--- config.mk ---
export PLATFORM = ihp-sg13g2
export DESIGN_NAME = boot_loader_stream
export DESIGN_NICKNAME = d
export VERILOG_FILES = /design/src/rtl/boot_pkg.sv /design/src/rtl/boot_word_asm.sv /design/src/rtl/boot_loader_stream.sv
export SDC_FILE = /design/constraint.sdc
export NUM_CORES = 1
export LEC_CHECK = 0
export BUFFER_PORTS_ARGS = -buffer_cell sg13g2_buf_4
export CORE_ASPECT_RATIO = 0.7
export CORE_MARGIN = 25
export CORE_UTILIZATION = 55
export DETAILED_ROUTE_END_ITERATION = 12
export GPL_ROUTABILITY_DRIVEN = 0
export PLACE_DENSITY = 0.78
export SLEW_MARGIN = 40
export SYNTH_ARGS = -nofsm -noshare
export SYNTH_HDL_FRONTEND = slang
export SYNTH_SLANG_ARGS = --single-unit
export TNS_END_PERCENT = 1
--- constraint.sdc ---
create_clock -name clk -period 1.9 [get_ports clk]
set_input_delay 0.38 -clock clk [delete_from_list [all_inputs] [get_ports clk]]
set_output_delay 0.38 -clock clk [all_outputs]
set_load 0.02 [all_outputs]
--- src/rtl/boot_pkg.sv ---
// Shared definitions for the streaming boot loader: FSM state encoding,
// frame-field sizes and a small state-classification helper.
package boot_pkg;

    typedef enum logic [2:0] {
        LEN_LO,
        LEN_HI,
        DATA,
        CSUM,
        HOLD,
        RUN,
        ERROR
    } boot_state_e;

    // Frame layout: two little-endian length bytes, payload, one checksum byte.
    localparam int HDR_BYTES  = 2;
    localparam int CSUM_BYTES = 1;

    // States in which a frame is partially received and the idle timer runs.
    function automatic logic is_frame_state(input boot_state_e s);
        return (s == LEN_HI) || (s == DATA) || (s == CSUM);
    endfunction

endpackage

--- src/rtl/boot_word_asm.sv ---
// Byte-to-word assembler: collects DATA_W/8 bytes little-endian (first byte
// lands in bits [7:0]) and presents the finished word with a one-cycle
// word_done strobe on the cycle after the final byte is accepted.
module boot_word_asm #(
    parameter int DATA_W = 16
) (
    input  logic              clk,
    input  logic              rst_n,
    input  logic              byte_valid,
    input  logic [7:0]        byte_in,
    output logic              word_last,
    output logic [DATA_W-1:0] word_data,
    output logic              word_done
);

    localparam int BPW   = DATA_W / 8;
    localparam int CNT_W = (BPW > 1) ? $clog2(BPW) : 1;

    logic [CNT_W-1:0]  byte_cnt;
    logic [DATA_W-1:0] shift_q;
    logic [DATA_W-1:0] shift_next;

    // New bytes enter at the top so the oldest byte ends up in bits [7:0].
    always_comb begin
        shift_next = shift_q >> 8;
        shift_next[DATA_W-1 -: 8] = byte_in;
    end

    assign word_last = byte_valid && (byte_cnt == CNT_W'(BPW - 1));

    // Shift accepted bytes, and latch the completed word for one write cycle.
    always_ff @(posedge clk or negedge rst_n) begin
        if (!rst_n) begin
            byte_cnt  <= '0;
            shift_q   <= '0;
            word_data <= '0;
            word_done <= 1'b0;
        end else begin
            word_done <= 1'b0;
            if (byte_valid) begin
                shift_q <= shift_next;
                if (word_last) begin
                    byte_cnt  <= '0;
                    word_data <= shift_next;
                    word_done <= 1'b1;
                end else begin
                    byte_cnt <= byte_cnt + 1'b1;
                end
            end
        end
    end

endmodule

--- src/rtl/boot_loader_stream.sv ---
// Streaming boot loader: receives a length-prefixed program image over a
// byte stream, writes it into instruction RAM, verifies an 8-bit additive
// checksum and then releases the CPU with a timed reset pulse.
module boot_loader_stream
    import boot_pkg::*;
#(
    parameter int DATA_W   = 16,
    parameter int ADDR_W   = 10,
    parameter int RST_HOLD = 4,
    parameter int TIMEOUT  = 50000000
) (
    input  logic              clk,
    input  logic              rst_n,
    input  logic [7:0]        rx_data,
    input  logic              rx_valid,
    output logic              rx_ready,
    input  logic              boot_skip,
    input  logic              reboot,
    output logic              mem_we,
    output logic [ADDR_W-1:0] mem_addr,
    output logic [DATA_W-1:0] mem_wdata,
    output logic              booting,
    output logic              cpu_rst,
    output logic              boot_err,
    output logic [ADDR_W:0]   words_loaded
);

    localparam int DEPTH  = 2 ** ADDR_W;
    localparam int TO_W   = (TIMEOUT > 1) ? $clog2(TIMEOUT) : 1;
    localparam int HOLD_W = (RST_HOLD > 1) ? $clog2(RST_HOLD) : 1;

    boot_state_e       state_q;
    boot_state_e       state_d;
    logic              armed_q;
    logic              reboot_q;
    logic [7:0]        len_lo_q;
    logic [ADDR_W:0]   len_q;
    logic [ADDR_W:0]   words_issued_q;
    logic [ADDR_W-1:0] last_addr_q;
    logic [7:0]        csum_q;
    logic [TO_W-1:0]   idle_cnt_q;
    logic [HOLD_W-1:0] hold_cnt_q;
    logic [15:0]       len_full;
    logic              accept;
    logic              timed_out;
    logic              word_last;
    logic              word_done;
    logic [DATA_W-1:0] word_data;

    assign len_full = {rx_data, len_lo_q};

    // Ready is held off for the first cycle after reset, and boot_skip in
    // LEN_LO takes priority over an incoming byte.
    assign rx_ready = armed_q && ((state_q == LEN_LO) ? !boot_skip : is_frame_state(state_q));
    assign accept   = rx_valid && rx_ready;

    assign timed_out = (TIMEOUT != 0) && is_frame_state(state_q) && !accept
                       && (idle_cnt_q == TO_W'(TIMEOUT - 1));

    boot_word_asm #(
        .DATA_W (DATA_W)
    ) u_word_asm (
        .clk        (clk),
        .rst_n      (rst_n),
        .byte_valid (accept && (state_q == DATA)),
        .byte_in    (rx_data),
        .word_last  (word_last),
        .word_data  (word_data),
        .word_done  (word_done)
    );

    assign mem_we    = word_done;
    assign mem_wdata = word_data;
    assign mem_addr  = word_done ? words_loaded[ADDR_W-1:0] : last_addr_q;

    // State register.
    always_ff @(posedge clk or negedge rst_n) begin
        if (!rst_n) begin
            state_q <= LEN_LO;
        end else begin
            state_q <= state_d;
        end
    end

    // Next-state decode and the state-derived status outputs.
    always_comb begin
        state_d  = state_q;
        booting  = 1'b1;
        cpu_rst  = 1'b1;
        boot_err = 1'b0;
        case (state_q)
            LEN_LO: begin
                if (boot_skip) begin
                    state_d = HOLD;
                end else if (accept) begin
                    state_d = LEN_HI;
                end
            end
            LEN_HI: begin
                if (accept) begin
                    if (32'(len_full) > 32'(DEPTH)) begin
                        state_d = ERROR;
                    end else if (len_full == 16'd0) begin
                        state_d = CSUM;
                    end else begin
                        state_d = DATA;
                    end
                end else if (timed_out) begin
                    state_d = ERROR;
                end
            end
            DATA: begin
                if (word_last && (words_issued_q == len_q - 1'b1)) begin
                    state_d = CSUM;
                end else if (timed_out) begin
                    state_d = ERROR;
                end
            end
            CSUM: begin
                if (accept) begin
                    state_d = (rx_data == csum_q) ? HOLD : ERROR;
                end else if (timed_out) begin
                    state_d = ERROR;
                end
            end
            HOLD: begin
                booting = 1'b0;
                if (hold_cnt_q == HOLD_W'(RST_HOLD - 1)) begin
                    state_d = RUN;
                end
            end
            RUN: begin
                booting = 1'b0;
                cpu_rst = 1'b0;
                if (reboot && !reboot_q) begin
                    state_d = HOLD;
                end
            end
            ERROR: begin
                boot_err = 1'b1;
            end
            default: begin
                state_d = ERROR;
            end
        endcase
    end

    // Frame bookkeeping: length capture, checksum, word counters and timers.
    always_ff @(posedge clk or negedge rst_n) begin
        if (!rst_n) begin
            armed_q        <= 1'b0;
            reboot_q       <= 1'b0;
            len_lo_q       <= '0;
            len_q          <= '0;
            words_issued_q <= '0;
            words_loaded   <= '0;
            last_addr_q    <= '0;
            csum_q         <= '0;
            idle_cnt_q     <= '0;
            hold_cnt_q     <= '0;
        end else begin
            armed_q  <= 1'b1;
            reboot_q <= reboot;
            if (accept && (state_q == LEN_LO)) begin
                len_lo_q <= rx_data;
            end
            if (accept && (state_q == LEN_HI)) begin
                len_q <= len_full[ADDR_W:0];
            end
            if (accept && (state_q == DATA)) begin
                csum_q <= csum_q + rx_data;
            end
            if (word_last) begin
                words_issued_q <= words_issued_q + 1'b1;
            end
            if (word_done) begin
                words_loaded <= words_loaded + 1'b1;
                last_addr_q  <= words_loaded[ADDR_W-1:0];
            end
            if (!is_frame_state(state_q) || accept) begin
                idle_cnt_q <= '0;
            end else begin
                idle_cnt_q <= idle_cnt_q + 1'b1;
            end
            if (state_q == HOLD) begin
                hold_cnt_q <= hold_cnt_q + 1'b1;
            end else begin
                hold_cnt_q <= '0;
            end
        end
    end

endmodule

==> impl_metrics.json, run 1 <==
{
  "crit_path_top_delay_cell": "buf_1",
  "hold_path_startpoint": "reboot",
  "antenna_found_initial": 0,
  "synthesis.area_mm2": 0.0100,
  "num_vias": 3903,
  "yosysMostFrequentCell": "dfrbpq_1",
  "start_util_pct": 56.9,
  "slew_headroom_pct": 84.7,
  "firstDrtPassIters": 4,
  "worst_pin_slew_ns": 0.384,
  "wl_metal2_mm": 9.02,
  "ys_seq_elements": 118,
  "drv_cap": 0,
  "netlist_top_cells_area": "dfrbpq_1 58%, mux2_1 9.2%, xnor2_1 7.1%",
  "clock_path_buffers": 3,
  "hp-class": "input pin to flop",
  "violations": "fanout limit",
  "cts_tree": "built",
  "syn-num-nets": 508,
  "reg2regPathDepth": 8,
  "status": "finished, violations left",
  "hold_viol": 0,
  "cts_post_setup_buffers_inserted": 0,
  "htreeDepth": 5,
  "wire_per_inst_um": 28.0,
  "arrival_ns": 1.29,
  "ios": 55,
  "grt_usage_pct": 7.17,
  "cts_resized": 0,
  "num_rows": 29,
  "portBuffers": 54,
  "hpwl_mm": 12.7,
  "first_iter_violations": 258,
  "vias_per_cell": 6.23,
  "hold_buffers": 0,
  "grt_pass1_wl_mm": 28.6,
  "grt_max_degree": 17,
  "critPathLaunch": "u_word_asm.word_done",
  "seq_area_frac_synth_pct": 57.7,
  "antennaDiodeCount": 0,
  "syn_inst": 495,
  "synth_flop_cell": "dfrbpq_1",
  "cts.sinks": 118,
  "ant_nets": 0,
  "required_ns": 1.52,
  "skew_ns": 0.00512,
  "r2r-start": "idle_cnt_q[0]",
  "grt_pass1_vias": 4237,
  "cts_root_buffer": "buf_8",
  "period_share_pct": 88.0,
  "synth_warnings": 1,
  "rsz0062_at_grt": "false",
  "path_common_cell": "buf_1",
  "drive_above_1_share_pct": 17.9,
  "min_to": "reboot_q",
  "grt_overflow_total": 0,
  "setup_viol": 0,
  "r2r-end": "idle_cnt_q[25]",
  "worstPathMaxFanout": 8,
  "fin_tns_setup_ns": 0,
  "drt_wl_total_mm": 17.5,
  "fmax_mhz": 598,
  "finalCriticalPeriod_ns": 1.67,
  "syn_avg_cell_area_um2": 20.2,
  "regToRegSetupSlack_ns": 0.24,
  "synth_top_cell_by_area": "dfrbpq_1",
  "p_total_mw": 7.08,
  "drc": 0,
  "ys_top_cells_by_count": "118 x dfrbpq_1, 51 x mux2_1, 49 x xnor2_1",
  "final_nets": 631,
  "cpPeakStageDelay_ns": 0.24,
  "drv_fanout": 1,
  "synth.distinct_cells": 32,
  "die_w_um": 211,
  "die_h_um": 163,
  "coreArea_mm2": 0.0176,
  "areaGrowthSynthToFinish_pct": 24.7,
  "p_leak_nw": 423,
  "routed-wl-metal3_mm": 8.19,
  "dr_wl_metal4_um": 294,
  "hold_path_depth": 1,
  "path_cells": "buf_1 -> buf_1 -> mux2_1 -> buf_4",
  "clkSlewWorstSetupHoldPaths_ns": 0.02,
  "slew_violations": 0,
  "insertion_delay_ns": 0.36,
  "worst-setup-path-type": "flop to primary output",
  "cts_buffers": 49,
  "die-area_mm2": 0.0344,
  "netlist.area_leader.share_pct": 57.7,
  "start_kind": "flop",
  "p_per_area_mw_per_mm2": 567,
  "critPathCaptureType": "primary output",
  "ir_drop_mv": 12.7,
  "nWellTaps": 0
}
flip-flops by register name (all words and copies together), names as in the netlist, 2 cells and up:
name / cells
csum_q: 8
len_lo_q: 8
len_q: 11
idle_cnt_q: 26
words_issued_q: 11
u_word_asm.word_data: 16
hold_cnt_q: 2
u_word_asm.shift_q: 8
last_addr_q: 10
words_loaded: 11
state_q: 3
critical path, delay by kind of cell, from the launching register on:
| kind | cells | cell delay (ns) |
|---|---|---|
| muxes | 1 | 0.22 |
| buffers and inverters | 3 | 0.53 |
| DFF | 1 | 0.18 |
placed cells by master, fill, tap and decap left out, types with 4 or more instances in the layout:
cell type  netlist  routed
a21oi_1         11      11
and2_1           8       8
and3_1           4       4
and4_1           4       4
buf_1           21      41
buf_16           0      16
buf_4            2      54
buf_8            1      35
dfrbpq_1       118     118
inv_1           15      25
mux2_1          51      51
nand2_1         33      33
nand2b_1         9       9
nand3_1         19      19
nand4_1         10      10
nor2_1          43      43
nor2_2           4       4
nor2b_1          6       6
nor3_1           7       7
nor4_1          12      12
o21ai_1         19      19
xnor2_1         49      49
xor2_1          29      29
layout make-up:
type                    instances  area, um^2
clock buffers                  49        1500
clock inverters                10        54.4
fillers                       748        5130
inverters                      15        81.6
multi-input cells             334        3920
flip-flops and latches        118        5780
tie cells                       1        7.26
repair buffers                 99        1150
through the flow:
| step | cells | hold WS [ns] | utilization [%] | setup slack, ns | instance area (um^2) |
|---|---|---|---|---|---|
| 2_1_floorplan | 495 | 0.261 | - | 0.357 | 10000 |
| 4_1_cts | 626 | 0.0979 | 70.9 | 0.163 | 12500 |
| 6_report | 626 | 0.114 | 70.9 | 0.228 | 12500 |
| 3_5_place_dp | 567 | 0.280 | 62.0 | 0.160 | 10900 |
| 5_1_grt | 626 | 0.0878 | 70.9 | 0.0770 | 12500 |
| 3_3_place_gp | 567 | 0.273 | 62.0 | 0.198 | 10900 |
routing by layer:
layer	track usage (%)	up-vias	part of all wire, %
Metal2	17.2	1811	52
Metal5	0	-	0.017
Metal4	0	2	1.7
Metal3	12.0	62	47
Metal1	-	2028	-
cell families after synthesis:
| group | count (synthesis) | share of synthesized area [%] |
|---|---|---|
| AO/OA/AOI/OAI | 37 | 3.60 |
| XOR/XNOR | 78 | 11.3 |
| buffers and inverters | 42 | 3.13 |
| flip-flops | 118 | 57.7 |
| multiplexers | 51 | 9.23 |
| other | 1 | 0.0724 |
| AND/OR/NAND/NOR | 168 | 15.0 |
report_power, final:
part | switching [mW] | internal (mW)
logic | 0.119 | 0.0716
clock network | 0.978 | 2.50
registers | 0.0166 | 3.39
how the worst max path moves through the flow:
stage,endpoint,slack [ns],cells after the start
after floorplan,csum_q[7],0.36,9
after global placement,u_word_asm.word_data[8],0.20,7
after detailed placement,u_word_asm.word_data[13],0.16,7
after CTS,mem_addr[3],0.16,4
after global routing,mem_addr[3],0.08,4
final,mem_addr[6],0.23,4
Note: power is estimated with default switching activity, not from simulation.
==> run 2: changes to the inputs <==
--- a/config.mk
+++ b/config.mk
@@ -12,6 +12,7 @@
 export DETAILED_ROUTE_END_ITERATION = 12
 export GPL_ROUTABILITY_DRIVEN = 0
 export PLACE_DENSITY = 0.78
+export REMOVE_ABC_BUFFERS = 1
 export SLEW_MARGIN = 40
 export SYNTH_ARGS = -nofsm -noshare
 export SYNTH_HDL_FRONTEND = slang
==> impl_metrics.json, run 2 (synthesized netlist as in run 1, its figures left out) <==
{
  "critPathCaptureType": "primary output",
  "finalCriticalPeriod_ns": 1.66,
  "ir_drop_mv": 5.33,
  "cpPeakStageDelay_ns": 0.23,
  "drc": 0,
  "regToRegSetupSlack_ns": 0.30,
  "fmax_mhz": 602,
  "reg.largest.list": "idle_cnt_q (26), u_word_asm.word_data (16)",
  "rsz0062_at_grt": "false",
  "crit_path_top_delay_cell": "dfrbpq_1",
  "cts_post_setup_buffers_inserted": 0,
  "period_share_pct": 87.4,
  "final_cells": 630,
  "p_total_mw": 7.06,
  "cts_root_buffer": "buf_8",
  "violations": "fanout limit",
  "worst-setup-path-type": "flop to primary output",
  "grt_pass1_vias": 4255,
  "cts_tree": "built",
  "first_iter_violations": 228,
  "hold_path_startpoint": "reboot",
  "fin_ws_ns": 0.240,
  "num_rows": 29,
  "setup_viol": 0,
  "ios": 55,
  "drive_above_1_share_pct": 17.6,
  "insertion_delay_ns": 0.36,
  "regMostFlops": "idle_cnt_q",
  "cts.sinks": 118,
  "die_h_um": 163,
  "slew_violations": 0,
  "crit_buf_inv": 2,
  "die-area_mm2": 0.0344,
  "hold_path_depth": 1,
  "largest_reg_flops": 26,
  "worst_pin_slew_ns": 0.557,
  "p_per_area_mw_per_mm2": 565,
  "drv_cap": 0,
  "worstPathMaxFanout": 8,
  "r2r-start": "state_q[1]",
  "place_ws_ns": 0.158,
  "num_vias": 3863,
  "slew_headroom_pct": 77.8,
  "holdWs_ns": 0.110,
  "vias_per_cell": 6.13,
  "grt_pass1_wl_mm": 27.7,
  "antenna_found_initial": 0,
  "path_cells": "buf_1 -> nor2_1 -> a21oi_1 -> and2_1 -> buf_4",
  "cts_buffers": 49,
  "min_to": "reboot_q",
  "antennaDiodeCount": 0,
  "final_nets": 635,
  "arrival_ns": 1.28,
  "hp-class": "input pin to flop",
  "grt_usage_pct": 6.94,
  "nWellTaps": 0,
  "dpl.cell_count": 571,
  "areaGrowthSynthToFinish_pct": 24.7,
  "coreArea_mm2": 0.0176,
  "start_util_pct": 56.9,
  "portBuffers": 54,
  "ant_nets": 0,
  "status": "finished, violations left",
  "wire_per_inst_um": 26.9,
  "htreeDepth": 5,
  "clkSlewWorstSetupHoldPaths_ns": 0.02,
  "clock_path_buffers": 3,
  "grt_overflow_total": 0,
  "grt_max_degree": 17,
  "reg2regPathDepth": 8,
  "start_kind": "flop",
  "skew_ns": 0.00443,
  "hold_buffers": 0,
  "hpwl_mm": 12.4,
  "final_common_cell": "dfrbpq_1",
  "die_w_um": 211,
  "crit_family": "buffers and inverters",
  "hold_viol": 0,
  "final_cell_mix": "118 x dfrbpq_1, 54 x buf_4, 51 x mux2_1",
  "required_ns": 1.52,
  "drv_fanout": 1,
  "dpl_cell_area_mm2": 0.0109,
  "drt_wl_total_mm": 17.0,
  "cp.depth": 5,
  "fin_tns_setup_ns": 0,
  "p_leak_nw": 428,
  "cts_resized": 0,
  "final_area_mm2": 0.0125,
  "r2r-end": "words_issued_q[10]",
  "fin_util_pct": 70.9,
  "firstDrtPassIters": 4
}
-- run 2: changes by cell type in the layout (fill, tap and decap cells not counted), sizes merged --
cell / change
buf: +4
-- run 2: how the worst max path moves through the flow --
stage	to	start
2_1_floorplan	words_issued_q[10]	rx_valid
3_3_place_gp	words_issued_q[10]	rx_valid
3_5_place_dp	words_issued_q[10]	rx_valid
4_1_cts	rx_ready	state_q[1]
5_1_grt	rx_ready	state_q[1]
6_report	rx_ready	state_q[1]
-- run 2: worst reg2reg max path, stage by stage (launching register included) --
cell and delay, ns:
dfrbpq_1 0.23, nand2b_1 0.15, nor4_2 0.23, and4_1 0.25, and3_1 0.17, nand3_1 0.14
nor2_2 0.11, nand3_1 0.11, xnor2_1 0.10
-- run 2: cell type report --
type,count,area (um^2)
Fill cell,729,5130
Clock buffer,49,1500
Sequential cell,118,5780
Timing Repair Buffer,103,1140
Clock inverter,10,54.4
Tie cell,1,7.26
Multi-Input combinational cell,334,3920
Inverter,15,81.6
-- run 2: power breakdown --
group | switching, mW | internal, mW | total, mW
logic | 0.112 | 0.0728 | 0.185
registers | 0.0149 | 3.39 | 3.41
clock network | 0.968 | 2.50 | 3.47
-- run 2: per-layer routing --
metal,global-route usage (%),wire length [um]
Metal5,0,0
Metal4,0,241
Metal3,12.0,8290
Metal2,16.2,8440
==> run 3: changes to the inputs <==
--- a/config.mk
+++ b/config.mk
@@ -12,6 +12,7 @@
 export DETAILED_ROUTE_END_ITERATION = 12
 export GPL_ROUTABILITY_DRIVEN = 0
 export PLACE_DENSITY = 0.78
+export RECOVER_POWER = 50
 export REMOVE_ABC_BUFFERS = 1
 export SLEW_MARGIN = 40
 export SYNTH_ARGS = -nofsm -noshare
==> impl_metrics.json, run 3 (synthesized netlist as in run 1, its figures left out) <==
{
  "final_common_cell": "dfrbpq_1",
  "clock_path_buffers": 3,
  "ant_nets": 0,
  "status": "finished, violations left",
  "cts_root_buffer": "buf_8",
  "slew_headroom_pct": 77.8,
  "fin_util_pct": 70.8,
  "grt_pass1_wl_mm": 27.7,
  "largest_reg_flops": 26,
  "die_w_um": 211,
  "ios": 55,
  "worst-setup-path-type": "flop to primary output",
  "p_total_mw": 7.06,
  "dpl.cell_count": 571,
  "wire_per_inst_um": 26.9,
  "hold_path_depth": 2,
  "hold_buffers": 0,
  "drive_above_1_share_pct": 17.3,
  "vias_per_cell": 6.13,
  "cts_post_setup_buffers_inserted": 0,
  "portBuffers": 54,
  "hold_viol": 0,
  "reg.largest.list": "idle_cnt_q (26), u_word_asm.word_data (16)",
  "num_rows": 29,
  "reg2regPathDepth": 8,
  "worstPathMaxFanout": 8,
  "grt_pass1_vias": 4255,
  "arrival_ns": 1.28,
  "slew_violations": 0,
  "worst_pin_slew_ns": 0.557,
  "drc": 0,
  "first_iter_violations": 228,
  "r2r-start": "state_q[1]",
  "min_to": "u_word_asm.word_data[13]",
  "cts.sinks": 118,
  "hold_path_startpoint": "rx_data[5]",
  "required_ns": 1.52,
  "skew_ns": 0.00443,
  "hpwl_mm": 12.4,
  "htreeDepth": 5,
  "ir_drop_mv": 5.33,
  "antenna_found_initial": 0,
  "fmax_mhz": 602,
  "regToRegSetupSlack_ns": 0.30,
  "insertion_delay_ns": 0.36,
  "rsz0062_at_grt": "false",
  "r2r-end": "words_issued_q[10]",
  "drv_cap": 0,
  "p_leak_nw": 428,
  "cts_resized": 0,
  "cts_tree": "built",
  "coreArea_mm2": 0.0176,
  "period_share_pct": 87.4,
  "antennaDiodeCount": 0,
  "die_h_um": 163,
  "critPathCaptureType": "primary output",
  "nWellTaps": 0,
  "drt_wl_total_mm": 17.0,
  "hp-class": "input pin to flop",
  "cts_buffers": 49,
  "clkSlewWorstSetupHoldPaths_ns": 0.02,
  "drv_fanout": 1,
  "grt_usage_pct": 6.94,
  "finalCriticalPeriod_ns": 1.66,
  "grt_max_degree": 17,
  "grt_overflow_total": 0,
  "start_kind": "flop",
  "violations": "fanout limit",
  "firstDrtPassIters": 4,
  "start_util_pct": 56.9,
  "final_cells": 630,
  "final_cell_mix": "118 x dfrbpq_1, 52 x buf_4, 51 x mux2_1",
  "setup_viol": 0,
  "num_vias": 3864,
  "final_nets": 635,
  "regMostFlops": "idle_cnt_q",
  "p_per_area_mw_per_mm2": 566,
  "die-area_mm2": 0.0344,
  "areaGrowthSynthToFinish_pct": 24.6,
  "holdWs_ns": 0.228
}
==> run 3: worst max path at each step <==
stage                          start            endpoint
final                     state_q[1]            rx_ready
after floorplan             rx_valid  words_issued_q[10]
after global routing      state_q[1]            rx_ready
after CTS                 state_q[1]            rx_ready
after detailed placement    rx_valid  words_issued_q[10]
after global placement      rx_valid  words_issued_q[10]
==> run 3: layout make-up <==
class / count / area [um^2]
multi-input combinational: 334 / 3920
clock buffer: 49 / 1500
sequential: 118 / 5780
tie: 1 / 7.26
inverter: 15 / 81.6
fill: 728 / 5140
clock inverter: 10 / 54.4
timing repair buffer: 103 / 1140
==> run 3: report_power, final <==
group | internal (mW) | switching [mW]
Combinational | 0.0719 | 0.112
Sequential | 3.39 | 0.0149
Clock | 2.50 | 0.968
==> run 3: worst max-delay path, stage by stage (launching register included) <==
cell      delay, ns
dfrbpq_1       0.23
buf_1          0.19
nor2_1         0.11
a21oi_1        0.14
and2_1         0.14
buf_4          0.11
==> run 3: per-layer routing <==
| layer | wire (um) | up-vias | track usage [%] |
|---|---|---|---|
| Metal5 | 0 | - | 0 |
| Metal4 | 241 | 0 | 0 |
| Metal3 | 8290 | 54 | 12.0 |
| Metal2 | 8440 | 1778 | 16.2 |
| Metal1 | - | 2032 | - |
==> run 3: per-stage QoR <==
| step | area (um^2) | worst slack, ns | setup TNS [ns] |
|---|---|---|---|
| floorplan | 9790 | -0.281 | -0.854 |
| global placement | 10900 | 0.173 | 0 |
| detailed placement | 10900 | 0.158 | 0 |
| CTS | 12500 | 0.252 | 0 |
| global route | 12500 | 0.137 | 0 |
| finish | 12500 | 0.240 | 0 |
